[src/rtl/fifo_rd_stream.sv]
// fifo_rd_stream: drains the async FIFO read port into a valid/ready stream.
// A 2-entry skid buffer absorbs the FIFO's one-cycle registered read latency.
module fifo_rd_stream #(
    parameter int DATA_WIDTH = 8,
    parameter int CNT_WIDTH  = 16
) (
    input  logic                  r_clk,
    input  logic                  r_rst,
    input  logic                  fifo_empty,
    output logic                  fifo_rd_en,
    input  logic [DATA_WIDTH-1:0] fifo_rd_data,
    input  logic                  flush,
    output logic                  m_valid,
    output logic [DATA_WIDTH-1:0] m_data,
    input  logic                  m_ready,
    output logic [CNT_WIDTH-1:0]  rd_count,
    output logic                  busy
);
    typedef enum logic {RUN, FLUSH} state_t;

    state_t                r_state;
    logic [1:0]            r_occ;
    logic                  r_infl;
    logic [DATA_WIDTH-1:0] r_b0, r_b1;
    logic [CNT_WIDTH-1:0]  r_count;
    logic                  w_run, w_pop, w_push;
    logic [2:0]            w_level;

    assign w_run      = r_state == RUN;
    assign m_valid    = w_run && r_occ != 2'd0;
    assign m_data     = r_b0;
    assign w_pop      = m_valid && m_ready;
    assign w_push     = w_run && r_infl;
    // occupancy the buffer will hold once the in-flight word lands and this cycle's pop leaves
    assign w_level    = {1'b0, r_occ} + {2'b0, r_infl} - {2'b0, w_pop};
    assign fifo_rd_en = !r_rst && w_run && !flush && !fifo_empty && w_level < 3'd2;
    assign busy       = r_occ != 2'd0 || r_infl;
    assign rd_count   = r_count;

    always_ff @(posedge r_clk) begin
        if (r_rst) begin
            r_state <= RUN;
            r_occ   <= 2'd0;
            r_infl  <= 1'b0;
            r_b0    <= '0;
            r_b1    <= '0;
            r_count <= '0;
        end else begin
            r_infl  <= fifo_rd_en;
            r_count <= r_count + CNT_WIDTH'(w_pop);
            if (!w_run) begin
                r_occ <= 2'd0;
                if (!flush && !r_infl)
                    r_state <= RUN;
            end else begin
                if (flush)
                    r_state <= FLUSH;
                r_occ <= r_occ + {1'b0, w_push} - {1'b0, w_pop};
                if ((w_pop && (r_occ == 2'd2 || w_push)) || (w_push && r_occ == 2'd0))
                    r_b0 <= (w_pop && r_occ == 2'd2) ? r_b1 : fifo_rd_data;
                if (w_push && r_occ == (w_pop ? 2'd2 : 2'd1))
                    r_b1 <= fifo_rd_data;
            end
        end
    end

    always_ff @(posedge r_clk)
        if (!r_rst)
            assert (r_occ <= 2'd2 && !(w_push && !w_pop && r_occ == 2'd2))
            else $error("fifo_rd_stream skid buffer overflow");
endmodule

[config.mk]
export PLATFORM = asap7
export DESIGN_NAME = fifo_rd_stream
export DESIGN_NICKNAME = d
export VERILOG_FILES = /design/src/rtl/fifo_rd_stream.sv
export SDC_FILE = /design/constraint.sdc
export NUM_CORES = 1
export LEC_CHECK = 0
export BUFFER_PORTS_ARGS = -buffer_cell BUFx2_ASAP7_75t_R
export CAP_MARGIN = 20
export CORE_ASPECT_RATIO = 1.2
export CORE_MARGIN = 1
export CORE_UTILIZATION = 41
export CORNER = BC
export DETAILED_ROUTE_END_ITERATION = 8
export HOLD_SLACK_MARGIN = 12.0
export MAX_ROUTING_LAYER = M5
export PLACE_DENSITY = 0.68
export REMOVE_ABC_BUFFERS = 1
export SLEW_MARGIN = 20
export SYNTH_ARGS = -nofsm -noshare
export SYNTH_HDL_FRONTEND = slang
export SYNTH_SLANG_ARGS = --single-unit
[constraint.sdc]
# times in ps, capacitances in fF
create_clock -name r_clk -period 210 [get_ports r_clk]
set_input_delay 31.5 -clock r_clk [delete_from_list [all_inputs] [get_ports r_clk]]
set_output_delay 31.5 -clock r_clk [all_outputs]
set_load 5 [all_outputs]
* Word level (Yosys, flattened, before mapping)
Index checks and enable logic that the tools add are counted.
Cells by class: bitwise gates (word level) 1, eq/ne operators 2, $add $sub $neg 5, $lt $le $gt $ge 1, muxes and demuxes 5, reductions and logical operators 24
Operators by type and width (count):
- $add 16x1->16 | 1
- $logic_and 1x1->1 | 12
- $mux 8 | 1
- $logic_not 1->1 | 4
- $reduce_and 2->1 | 2
- $add 2x1->3 | 1
- $logic_or 1x1->1 | 3
- $lt 3x2->1 const B | 1
- $mux 1 | 3
- $sub 3x1->3 | 1
- $add 2x1->2 | 1
- $eq 2x2->1 | 1
- $eq 2x2->1 const B | 1
- $logic_not 2->1 | 1
- $mux 2 | 1
- $reduce_bool 2->1 | 1
- $reduce_or 2->1 | 1
- $sub 2x1->2 | 1
- $not 1->1 | 1
Word-level totals: logic and storage cells 44, bits in registers 36, input port bits 13

* Logic depth before layout (Yosys ltp)
Gate-level depths: netlist (run 1).
depth in word-level cells 7, depth in mapped cells 7

* Worst setup path before layout (run 1)
OpenSTA, ideal clock, no wires.
path type reg-to-output, start register r_occ[0], end output fifo_rd_en, required time 178.5 ps, arrival time 167.1 ps, buffers on the path 3, stages on the path, launching flop included 8, setup slack 11.4 ps, cell sequence DFFHQNx1 BUFx6f NAND2x1 OR3x1 BUFx2 BUFx3 AOI21x1 OA211x2
On the way: word-level cells in the longest chain between the ends 6, elaborated cells between the ends (all ways) 7, those cells by class 2 x add/sub; 1 x order compare; 4 x reduce/logical
Ends and longest elaborated chain:
- from (decl) | RTL line 22 | logic [1:0] r_occ;
- from (signal assigned) | RTL line 58 | r_occ <= r_occ + {1'b0, w_push} - {1'b0, w_pop};
- branches (longest 3 deep; another with $add 2x1->3)
- $sub 3x1->3 * | RTL line 35 | assign w_level = {1'b0, r_occ} + {2'b0, r_infl} - {2'b0, w_pop};
- $lt 3x2->1 * | RTL line 36 | assign fifo_rd_en = !r_rst && w_run && !flush && !fifo_empty && w_level < 3'd2;
- $logic_and 1x1->1 * | RTL line 36
- to (decl) | RTL line 10 | output logic fifo_rd_en,
Mark *: on every way between the ends.

* Final worst setup path (run 1)
Ends and elaborated chain as after synthesis.

==> results of run 1 <==
cells in the mapped netlist, types with 3 or more instances:
| master | number | area share |
|---|---|---|
| BUFx6f_ASAP7_75t_R | 3 | 0.015 |
| BUFx3_ASAP7_75t_R | 3 | 0.0090 |
| AO21x1_ASAP7_75t_R | 6 | 0.018 |
| AND4x1_ASAP7_75t_R | 10 | 0.035 |
| OR4x1_ASAP7_75t_R | 3 | 0.011 |
| AND2x2_ASAP7_75t_R | 8 | 0.024 |
| AO211x2_ASAP7_75t_R | 8 | 0.064 |
| AOI211x1_ASAP7_75t_R | 8 | 0.048 |
| XNOR2x2_ASAP7_75t_R | 5 | 0.027 |
| OR2x2_ASAP7_75t_R | 5 | 0.015 |
| OAI21x1_ASAP7_75t_R | 7 | 0.028 |
| DFFHQNx1_ASAP7_75t_R | 36 | 0.36 |
| AND3x1_ASAP7_75t_R | 11 | 0.033 |
| INVx1_ASAP7_75t_R | 37 | 0.056 |
| NAND2x1_ASAP7_75t_R | 7 | 0.021 |
| NOR2x1_ASAP7_75t_R | 3 | 0.0090 |
| BUFx2_ASAP7_75t_R | 8 | 0.020 |
| OR5x1_ASAP7_75t_R | 4 | 0.016 |
| AOI21x1_ASAP7_75t_R | 14 | 0.056 |
| OA211x2_ASAP7_75t_R | 15 | 0.060 |
| OR3x1_ASAP7_75t_R | 10 | 0.030 |
where the power goes:
group / switching, mW / internal [mW]
Clock: 0.0844 / 0.0550
Combinational: 0.0352 / 0.0270
Sequential: 0.00285 / 0.262
Total: 0.122 / 0.344
critical path, cell delays in order, from the launching register on:
cell and delay (ps):
DFFHQNx2_ASAP7_75t_R 47, BUFx6f_ASAP7_75t_R 16, NAND2x2_ASAP7_75t_R 6, OR3x1_ASAP7_75t_R 24, AOI21x1_ASAP7_75t_R 12, OA211x2_ASAP7_75t_R 23, BUFx6f_ASAP7_75t_R 14
stage by stage:
stage | power, mW | std cells | setup TNS, ps | area (um2) | worst slack (ps)
finish | 0.467 | 336 | -2.86 | 35.0 | -2.86
global route | 0.480 | 336 | -10.7 | 35.0 | -10.7
CTS | 0.469 | 336 | -3.18 | 35.0 | -3.18
detailed placement | 0.335 | 324 | 0 | 33.8 | 19.3
global placement | 0.334 | 324 | 0 | 33.8 | 20.4
floorplan | 0.313 | 206 | -77.3 | 27.9 | -8.64
layout by cell type (no fill, tap or decap), types with 2 or more instances in the layout:
cell                  count
AND2x2_ASAP7_75t_R        8
AND2x4_ASAP7_75t_R        2
AND3x1_ASAP7_75t_R       11
AND4x1_ASAP7_75t_R       10
AND5x1_ASAP7_75t_R        2
AO211x2_ASAP7_75t_R       8
AO21x1_ASAP7_75t_R        6
AOI211x1_ASAP7_75t_R      8
AOI21x1_ASAP7_75t_R      14
BUFx2_ASAP7_75t_R        43
BUFx3_ASAP7_75t_R        17
BUFx4f_ASAP7_75t_R        2
BUFx6f_ASAP7_75t_R        2
DFFHQNx1_ASAP7_75t_R     35
INVx1_ASAP7_75t_R        37
NAND2x1_ASAP7_75t_R       6
NOR2x1_ASAP7_75t_R        3
OA211x2_ASAP7_75t_R      15
OAI21x1_ASAP7_75t_R       7
OR2x2_ASAP7_75t_R         5
OR3x1_ASAP7_75t_R        10
OR4x1_ASAP7_75t_R         3
OR5x1_ASAP7_75t_R         4
XNOR2x2_ASAP7_75t_R       5
state kept, by name, indices dropped and copies added, names as in the netlist:
name	cells
m_data	8
r_b1	8
r_infl	1
r_occ	2
r_state	1
rd_count	16
repair_timing:
item	4_1_cts	5_1_grt
hold buffers	0	0
setup buffers	5	0
pin swaps	4	0
resized for setup	5	0
endpoints found under the setup margin	1	1
logic make-up after synthesis:
group / count (synthesis) / share of synthesized area
AOI/OAI and AO/OA: 60 / 0.286
xor gates and xnor gates: 6 / 0.0335
buffers and inverters: 51 / 0.0995
DFF: 36 / 0.360
and+or+nand+nor: 67 / 0.222
metal layers:
metal,up-vias,part of all wire,global-route usage
M1,864,-,-
M2,1098,0.42,0.146
M3,95,0.46,0.117
M4,23,0.066,0.0156
M5,0,0.047,0.0290
M6,0,0,-
M7,-,0,-
worst min-delay path by stage:
stage | end | cells after the start | slack, ps | startpoint
final | m_data[0]$_SDFFE_PP0P_ | 3 | 13 | fifo_rd_data[0]
after global routing | m_data[1]$_SDFFE_PP0P_ | 3 | 13 | fifo_rd_data[1]
after CTS | m_data[0]$_SDFFE_PP0P_ | 3 | 12 | fifo_rd_data[0]
after detailed placement | rd_count[13]$_SDFF_PP0_ | 1 | 41 | rd_count[13]$_SDFF_PP0_
after global placement | rd_count[13]$_SDFF_PP0_ | 1 | 41 | rd_count[13]$_SDFF_PP0_
after floorplan | rd_count[11]$_SDFF_PP0_ | 1 | 26 | r_rst
area by class of cell:
type / count / area, um2
clock buffer: 7 / 0.598
fill: 399 / 33.3
inverter: 37 / 1.62
multi-input combinational: 133 / 15.8
sequential: 36 / 10.5
tap: 66 / 1.92
timing repair buffer: 57 / 4.55
==> impl_table.tex, run 1 <==
\begin{tabular}{lr}
\hline
Metric & Value \\
\hline
\multicolumn{2}{l}{\textbf{STA}} \\
\quad Slack of the critical path & -2.86 ps \\
\quad Achievable Freq & 4700 MHz \\
\quad Relative slew slack & 0.785 \\
\quad Worst slew pin tran & 69.0 ps \\
\quad Final Skew & 2.86 ps \\
\quad Count of pins over their slew limit & 0 \\
\quad Count of endpoints failing hold in the final timing report & 0 \\
\quad Final cycle utilization of the critical path & 1.01 \\
\quad Hold Worst Slack & 12.8 ps \\
\quad Shortest clock period the worst path allows after layout & 213 ps \\
\quad Final Setup Violations & 1 \\
\quad RSZ-0062 raised after global routing & true \\
\multicolumn{2}{l}{\textbf{Synth}} \\
\quad Async S/R FF share, synth & 0 \\
\quad Ys flop type & DFFHQNx1\_ASAP7\_75t\_R \\
\quad Flop and latch count out of synthesis & 36 \\
\quad Count of mapped cells out of synthesis & 220 \\
\quad Number of warnings reported in the yosys synthesis log & 1 \\
\quad Syn Area/Cell & 0.133 um2 \\
\quad Combined area of all synthesized cells & 29.2 um2 \\
\quad Number of distinct library cells after synthesis & 28 \\
\quad Portion of the post-synthesis area used by sequential elements & 0.360 \\
\multicolumn{2}{l}{\textbf{Pwr}} \\
\quad Power per cell area & 13300 mW/mm2 \\
\quad Static leakage & 22.4 nW \\
\quad Peak supply drop & 0.00307 V \\
\multicolumn{2}{l}{\textbf{Drt}} \\
\quad WL final & 530 um \\
\quad Post-detailed-route via-to-cell ratio & 6.19 \\
\quad Wire length on M2 & 223 um \\
\quad Initial DRC count & 61 \\
\quad Count of unresolved DRC violations after routing & 0 \\
\quad Detail Route M4 WL & 35 um \\
\quad Via Count & 2080 \\
\quad Number of search-and-repair iterations in the first detailed-routing pass & 3 \\
\quad Routed WL per cell & 1.58 um \\
\quad Detail Route M3 WL & 245 um \\
\quad Antenna viol nets, final & 0 \\
\multicolumn{2}{l}{\textbf{Critical path}} \\
\quad Kind of end point of the critical path & output port \\
\quad RR Endpoint & r\_b1[7]\$\_SDFFE\_PP0P\_ \\
\quad Source of the worst register-to-register timing path & r\_occ[0]\$\_SDFF\_PP0\_ \\
\quad Worst reg2reg path depth & 6 \\
\quad Crit path from & r\_occ[0]\$\_SDFF\_PP0\_ \\
\quad Highest fanout seen on the critical path & 3 \\
\quad Worst endpoint required time & 179 ps \\
\quad Data arrival time of the critical path & 181 ps \\
\quad Classification of the worst setup path & flop to output port \\
\quad Setup crit start kind & flop \\
\quad Reg2Reg Setup Slack & 14 ps \\
\quad Endpoint of the worst setup timing path & fifo\_rd\_en \\
\multicolumn{2}{l}{\textbf{Placement}} \\
\quad Post-DP HPWL & 407 um \\
\quad Number of buffer cells added on primary ports & 39 \\
\quad Last weighted congestion value of the routability-driven placer & 0.554 \\
\multicolumn{2}{l}{\textbf{Clock network}} \\
\quad Root Buffer Master & BUFx2\_ASAP7\_75t\_R \\
\quad Number of buffers inserted during clock tree synthesis & 5 \\
\quad Post-CTS clock slew at the launch and capture registers of the worst setup and hold paths & 24 ps \\
\quad CTS Sinks & 36 \\
\quad Level count of the clock H-tree & 2 \\
\quad CTS tree & built \\
\quad Clk Latency, worst-skew pair & 38 ps \\
\quad Number of buffers on the longest clock path & 2 \\
\multicolumn{2}{l}{\textbf{GRT}} \\
\quad Maximum number of pins on one net before global-route repair & 24 \\
\quad Via count of the first global-routing pass & 2006 \\
\quad First-pass GRT wire length & 890 um \\
\quad Remaining global-route overflow & 0 \\
\quad Combined global-route utilization of all metal layers & 0.0817 \\
\multicolumn{2}{l}{\textbf{Final layout}} \\
\quad Area growth from synthesis to layout & 20.1\% \\
\quad Fraction of layout instances using a drive strength above 1 & 0.415 \\
\quad Core utilization of the finished layout & 0.513 \\
\quad Final-stage net count & 283 \\
\quad N\_diodes & 0 \\
\multicolumn{2}{l}{\textbf{Hold path}} \\
\quad Classification of the worst-slack hold path & input port to flop \\
\multicolumn{2}{l}{\textbf{Floorplanning}} \\
\quad Vertical die dimension & 11.2 um \\
\quad Width of the chip & 9.70 um \\
\quad Std cell rows & 33 \\
\quad Core Region & 68.3 um2 \\
\quad Overall die area & 109 um2 \\
\quad Number of placed I/O pins & 40 \\
\quad Effective utilization at floorplan & 0.427 \\
\multicolumn{2}{l}{\textbf{Run status}} \\
\quad Failing checks & negative setup slack \\
\quad Run status & complete, but fails checks \\
\multicolumn{2}{l}{\textbf{Job}} \\
\quad Max-cap violations & 0 \\
\hline
\end{tabular}
Power figures use the tool's default switching activity.
==> run 2: changes to the inputs <==
- HOLD_SLACK_MARGIN: 12.0 -> 8.0
- clock period: 210 -> 240 ps (I/O delays scaled with it)
==> impl_table.tex, run 2 (synthesis gave the netlist of run 1 again) <==
\begin{tabular}{lr}
\hline
Metric & Value \\
\hline
\multicolumn{2}{l}{\textbf{Run status}} \\
\quad Run status & finished, final reports clean \\
\multicolumn{2}{l}{\textbf{STA}} \\
\quad Shortest clock period the worst path allows after layout & 232 ps \\
\quad Final Setup Violations & 0 \\
\quad RSZ-0062 raised after global routing & false \\
\quad Count of pins over their slew limit & 0 \\
\quad Achievable Freq & 4310 MHz \\
\quad Count of endpoints failing hold in the final timing report & 0 \\
\quad Relative slew slack & 0.793 \\
\quad Final cycle utilization of the critical path & 0.966 \\
\quad Final Skew & 2.82 ps \\
\quad Setup\_tns & 0 ps \\
\quad Worst slew pin tran & 66.1 ps \\
\multicolumn{2}{l}{\textbf{GRT}} \\
\quad Via count of the first global-routing pass & 1904 \\
\quad First-pass GRT wire length & 837 um \\
\quad Combined global-route utilization of all metal layers & 0.0776 \\
\quad Remaining global-route overflow & 0 \\
\quad Maximum number of pins on one net before global-route repair & 24 \\
\multicolumn{2}{l}{\textbf{Placement}} \\
\quad Number of buffer cells added on primary ports & 39 \\
\quad Last weighted congestion value of the routability-driven placer & 0.525 \\
\quad Post-DP HPWL & 399 um \\
\multicolumn{2}{l}{\textbf{Pwr}} \\
\quad Switching share of power & 0.261 \\
\quad Net switching component of the power & 106 uW \\
\quad Peak supply drop & 0.00248 V \\
\quad Flop pwr share & 0.572 \\
\quad Combinational share of power & 0.127 \\
\quad Clock group share of total power & 0.300 \\
\quad Power per cell area & 11800 mW/mm2 \\
\quad Internal power summed over all cells & 300 uW \\
\quad Static leakage & 21.5 nW \\
\multicolumn{2}{l}{\textbf{Drt}} \\
\quad Post-detailed-route via-to-cell ratio & 6.15 \\
\quad Count of unresolved DRC violations after routing & 0 \\
\quad Initial DRC count & 64 \\
\quad WL final & 515 um \\
\quad Number of search-and-repair iterations in the first detailed-routing pass & 4 \\
\quad Antenna viol nets, final & 0 \\
\quad Routed WL per cell & 1.56 um \\
\quad Via Count & 2030 \\
\multicolumn{2}{l}{\textbf{Critical path}} \\
\quad Kind of end point of the critical path & output port \\
\quad Reg2Reg Setup Slack & 40 ps \\
\quad Setup crit start kind & flop \\
\quad Classification of the worst setup path & flop to output port \\
\quad Crit path from & r\_state\$\_SDFF\_PP0\_ \\
\quad Worst reg2reg path depth & 4 \\
\quad Endpoint of the worst setup timing path & fifo\_rd\_en \\
\quad Source of the worst register-to-register timing path & rd\_count[4]\$\_SDFF\_PP0\_ \\
\quad Data arrival time of the critical path & 196 ps \\
\quad Worst endpoint required time & 204 ps \\
\quad RR Endpoint & rd\_count[11]\$\_SDFF\_PP0\_ \\
\quad Highest fanout seen on the critical path & 5 \\
\multicolumn{2}{l}{\textbf{Final layout}} \\
\quad Top library cells by usage in the layout, fill and taps aside & BUFx2\_ASAP7\_75t\_R, INVx1\_ASAP7\_75t\_R, DFFHQNx1\_ASAP7\_75t\_R \\
\quad Flip-flop count of the largest register, all copies and words added & 16 \\
\quad Most frequent standard cell in the layout excluding fill and tap cells & BUFx2\_ASAP7\_75t\_R \\
\quad Area growth from synthesis to layout & 17.9\% \\
\quad N\_diodes & 0 \\
\quad Core utilization of the finished layout & 0.503 \\
\quad Final-stage net count & 276 \\
\quad Fraction of layout instances using a drive strength above 1 & 0.402 \\
\multicolumn{2}{l}{\textbf{Clock network}} \\
\quad CTS hold repair buffers & 0 \\
\quad Post-CTS clock slew at the launch and capture registers of the worst setup and hold paths & 24 ps \\
\quad CTS tree & built \\
\quad CTS Sinks & 36 \\
\quad Number of buffers on the longest clock path & 2 \\
\quad Number of buffers inserted during clock tree synthesis & 5 \\
\quad Root Buffer Master & BUFx2\_ASAP7\_75t\_R \\
\quad Clk Latency, worst-skew pair & 38 ps \\
\quad Level count of the clock H-tree & 2 \\
\multicolumn{2}{l}{\textbf{Floorplanning}} \\
\quad Std cell rows & 33 \\
\quad Effective utilization at floorplan & 0.427 \\
\quad Overall die area & 109 um2 \\
\quad Core Region & 68.3 um2 \\
\quad Number of placed I/O pins & 40 \\
\quad Width of the chip & 9.70 um \\
\quad Vertical die dimension & 11.2 um \\
\multicolumn{2}{l}{\textbf{Job}} \\
\quad Max-cap violations & 0 \\
\multicolumn{2}{l}{\textbf{Hold path}} \\
\quad Classification of the worst-slack hold path & input port to flop \\
\hline
\end{tabular}
## run 2: changes by cell type in the layout (fill, tap and decap cells not counted)
cell	delta
DFFHQNx1_ASAP7_75t_R	-1
DFFHQNx2_ASAP7_75t_R	+1
BUFx4f_ASAP7_75t_R	-1
NAND2x1_ASAP7_75t_R	+1
BUFx3_ASAP7_75t_R	-8
BUFx2_ASAP7_75t_R	+3
NAND2x2_ASAP7_75t_R	-1
## run 2: metrics by stage
stage	power [mW]	std cells	setup slack [ps]	hold WS [ps]	instance area [um2]
6_report	0.406	330	8.11	17.0	34.4
2_1_floorplan	0.274	206	17.3	30.7	27.9
4_1_cts	0.406	325	3.40	16.8	33.8
5_1_grt	0.416	330	0.734	15.9	34.4
3_5_place_dp	0.292	317	35.7	41.1	33.2
3_3_place_gp	0.292	317	37.6	40.3	33.2
## run 2: power by group through the flow
stage	clock network [mW]	logic, mW	registers (mW)
after floorplan	0	0.0312	0.243
after global placement	0	0.0497	0.242
after detailed placement	0	0.0498	0.242
after CTS	0.123	0.0499	0.233
after global routing	0.129	0.0541	0.233
final	0.122	0.0517	0.232
## run 2: how the worst min path moves through the flow
stage                                   end  cells after the start  slack [ps]                    start
floorplan           rd_count[11]$_SDFF_PP0_                      1          31                    r_rst
global placement    rd_count[13]$_SDFF_PP0_                      1          40  rd_count[13]$_SDFF_PP0_
detailed placement  rd_count[13]$_SDFF_PP0_                      1          41  rd_count[13]$_SDFF_PP0_
CTS                  m_data[2]$_SDFFE_PP0P_                      3          17          fifo_rd_data[2]
global route         m_data[4]$_SDFFE_PP0P_                      3          16          fifo_rd_data[4]
finish               m_data[4]$_SDFFE_PP0P_                      3          17          fifo_rd_data[4]
## run 2: area by class of cell
cell class | count | area (um2)
inverter | 37 | 1.62
fill | 372 | 33.9
tap | 66 | 1.92
timing repair buffer | 50 | 3.92
sequential | 36 | 10.5
clock buffer | 8 | 0.627
multi-input combinational | 133 | 15.8
## run 2: what timing repair did
action                     in CTS  in global routing
setup endpoints to repair       1                  1
gates resized for setup         2                  0
hold endpoints to repair        0                  0
setup buffers                   0                  5
## run 2: routing by layer
layer  wire length [um]  vias up  global-route usage
M7                    0        -                   -
M6                    0        0                   -
M5                   22        0              0.0266
M4                   30       26              0.0138
M3                  247       97               0.118
M2                  214     1055               0.132
M1                    -      852                   -
## run 2: critical path, stage by stage (launching register included)
cell                  delay, ps
DFFHQNx1_ASAP7_75t_R         49
NAND2x1_ASAP7_75t_R          23
NOR2x1_ASAP7_75t_R           20
OA21x2_ASAP7_75t_R           23
OA211x2_ASAP7_75t_R          22
BUFx2_ASAP7_75t_R            20
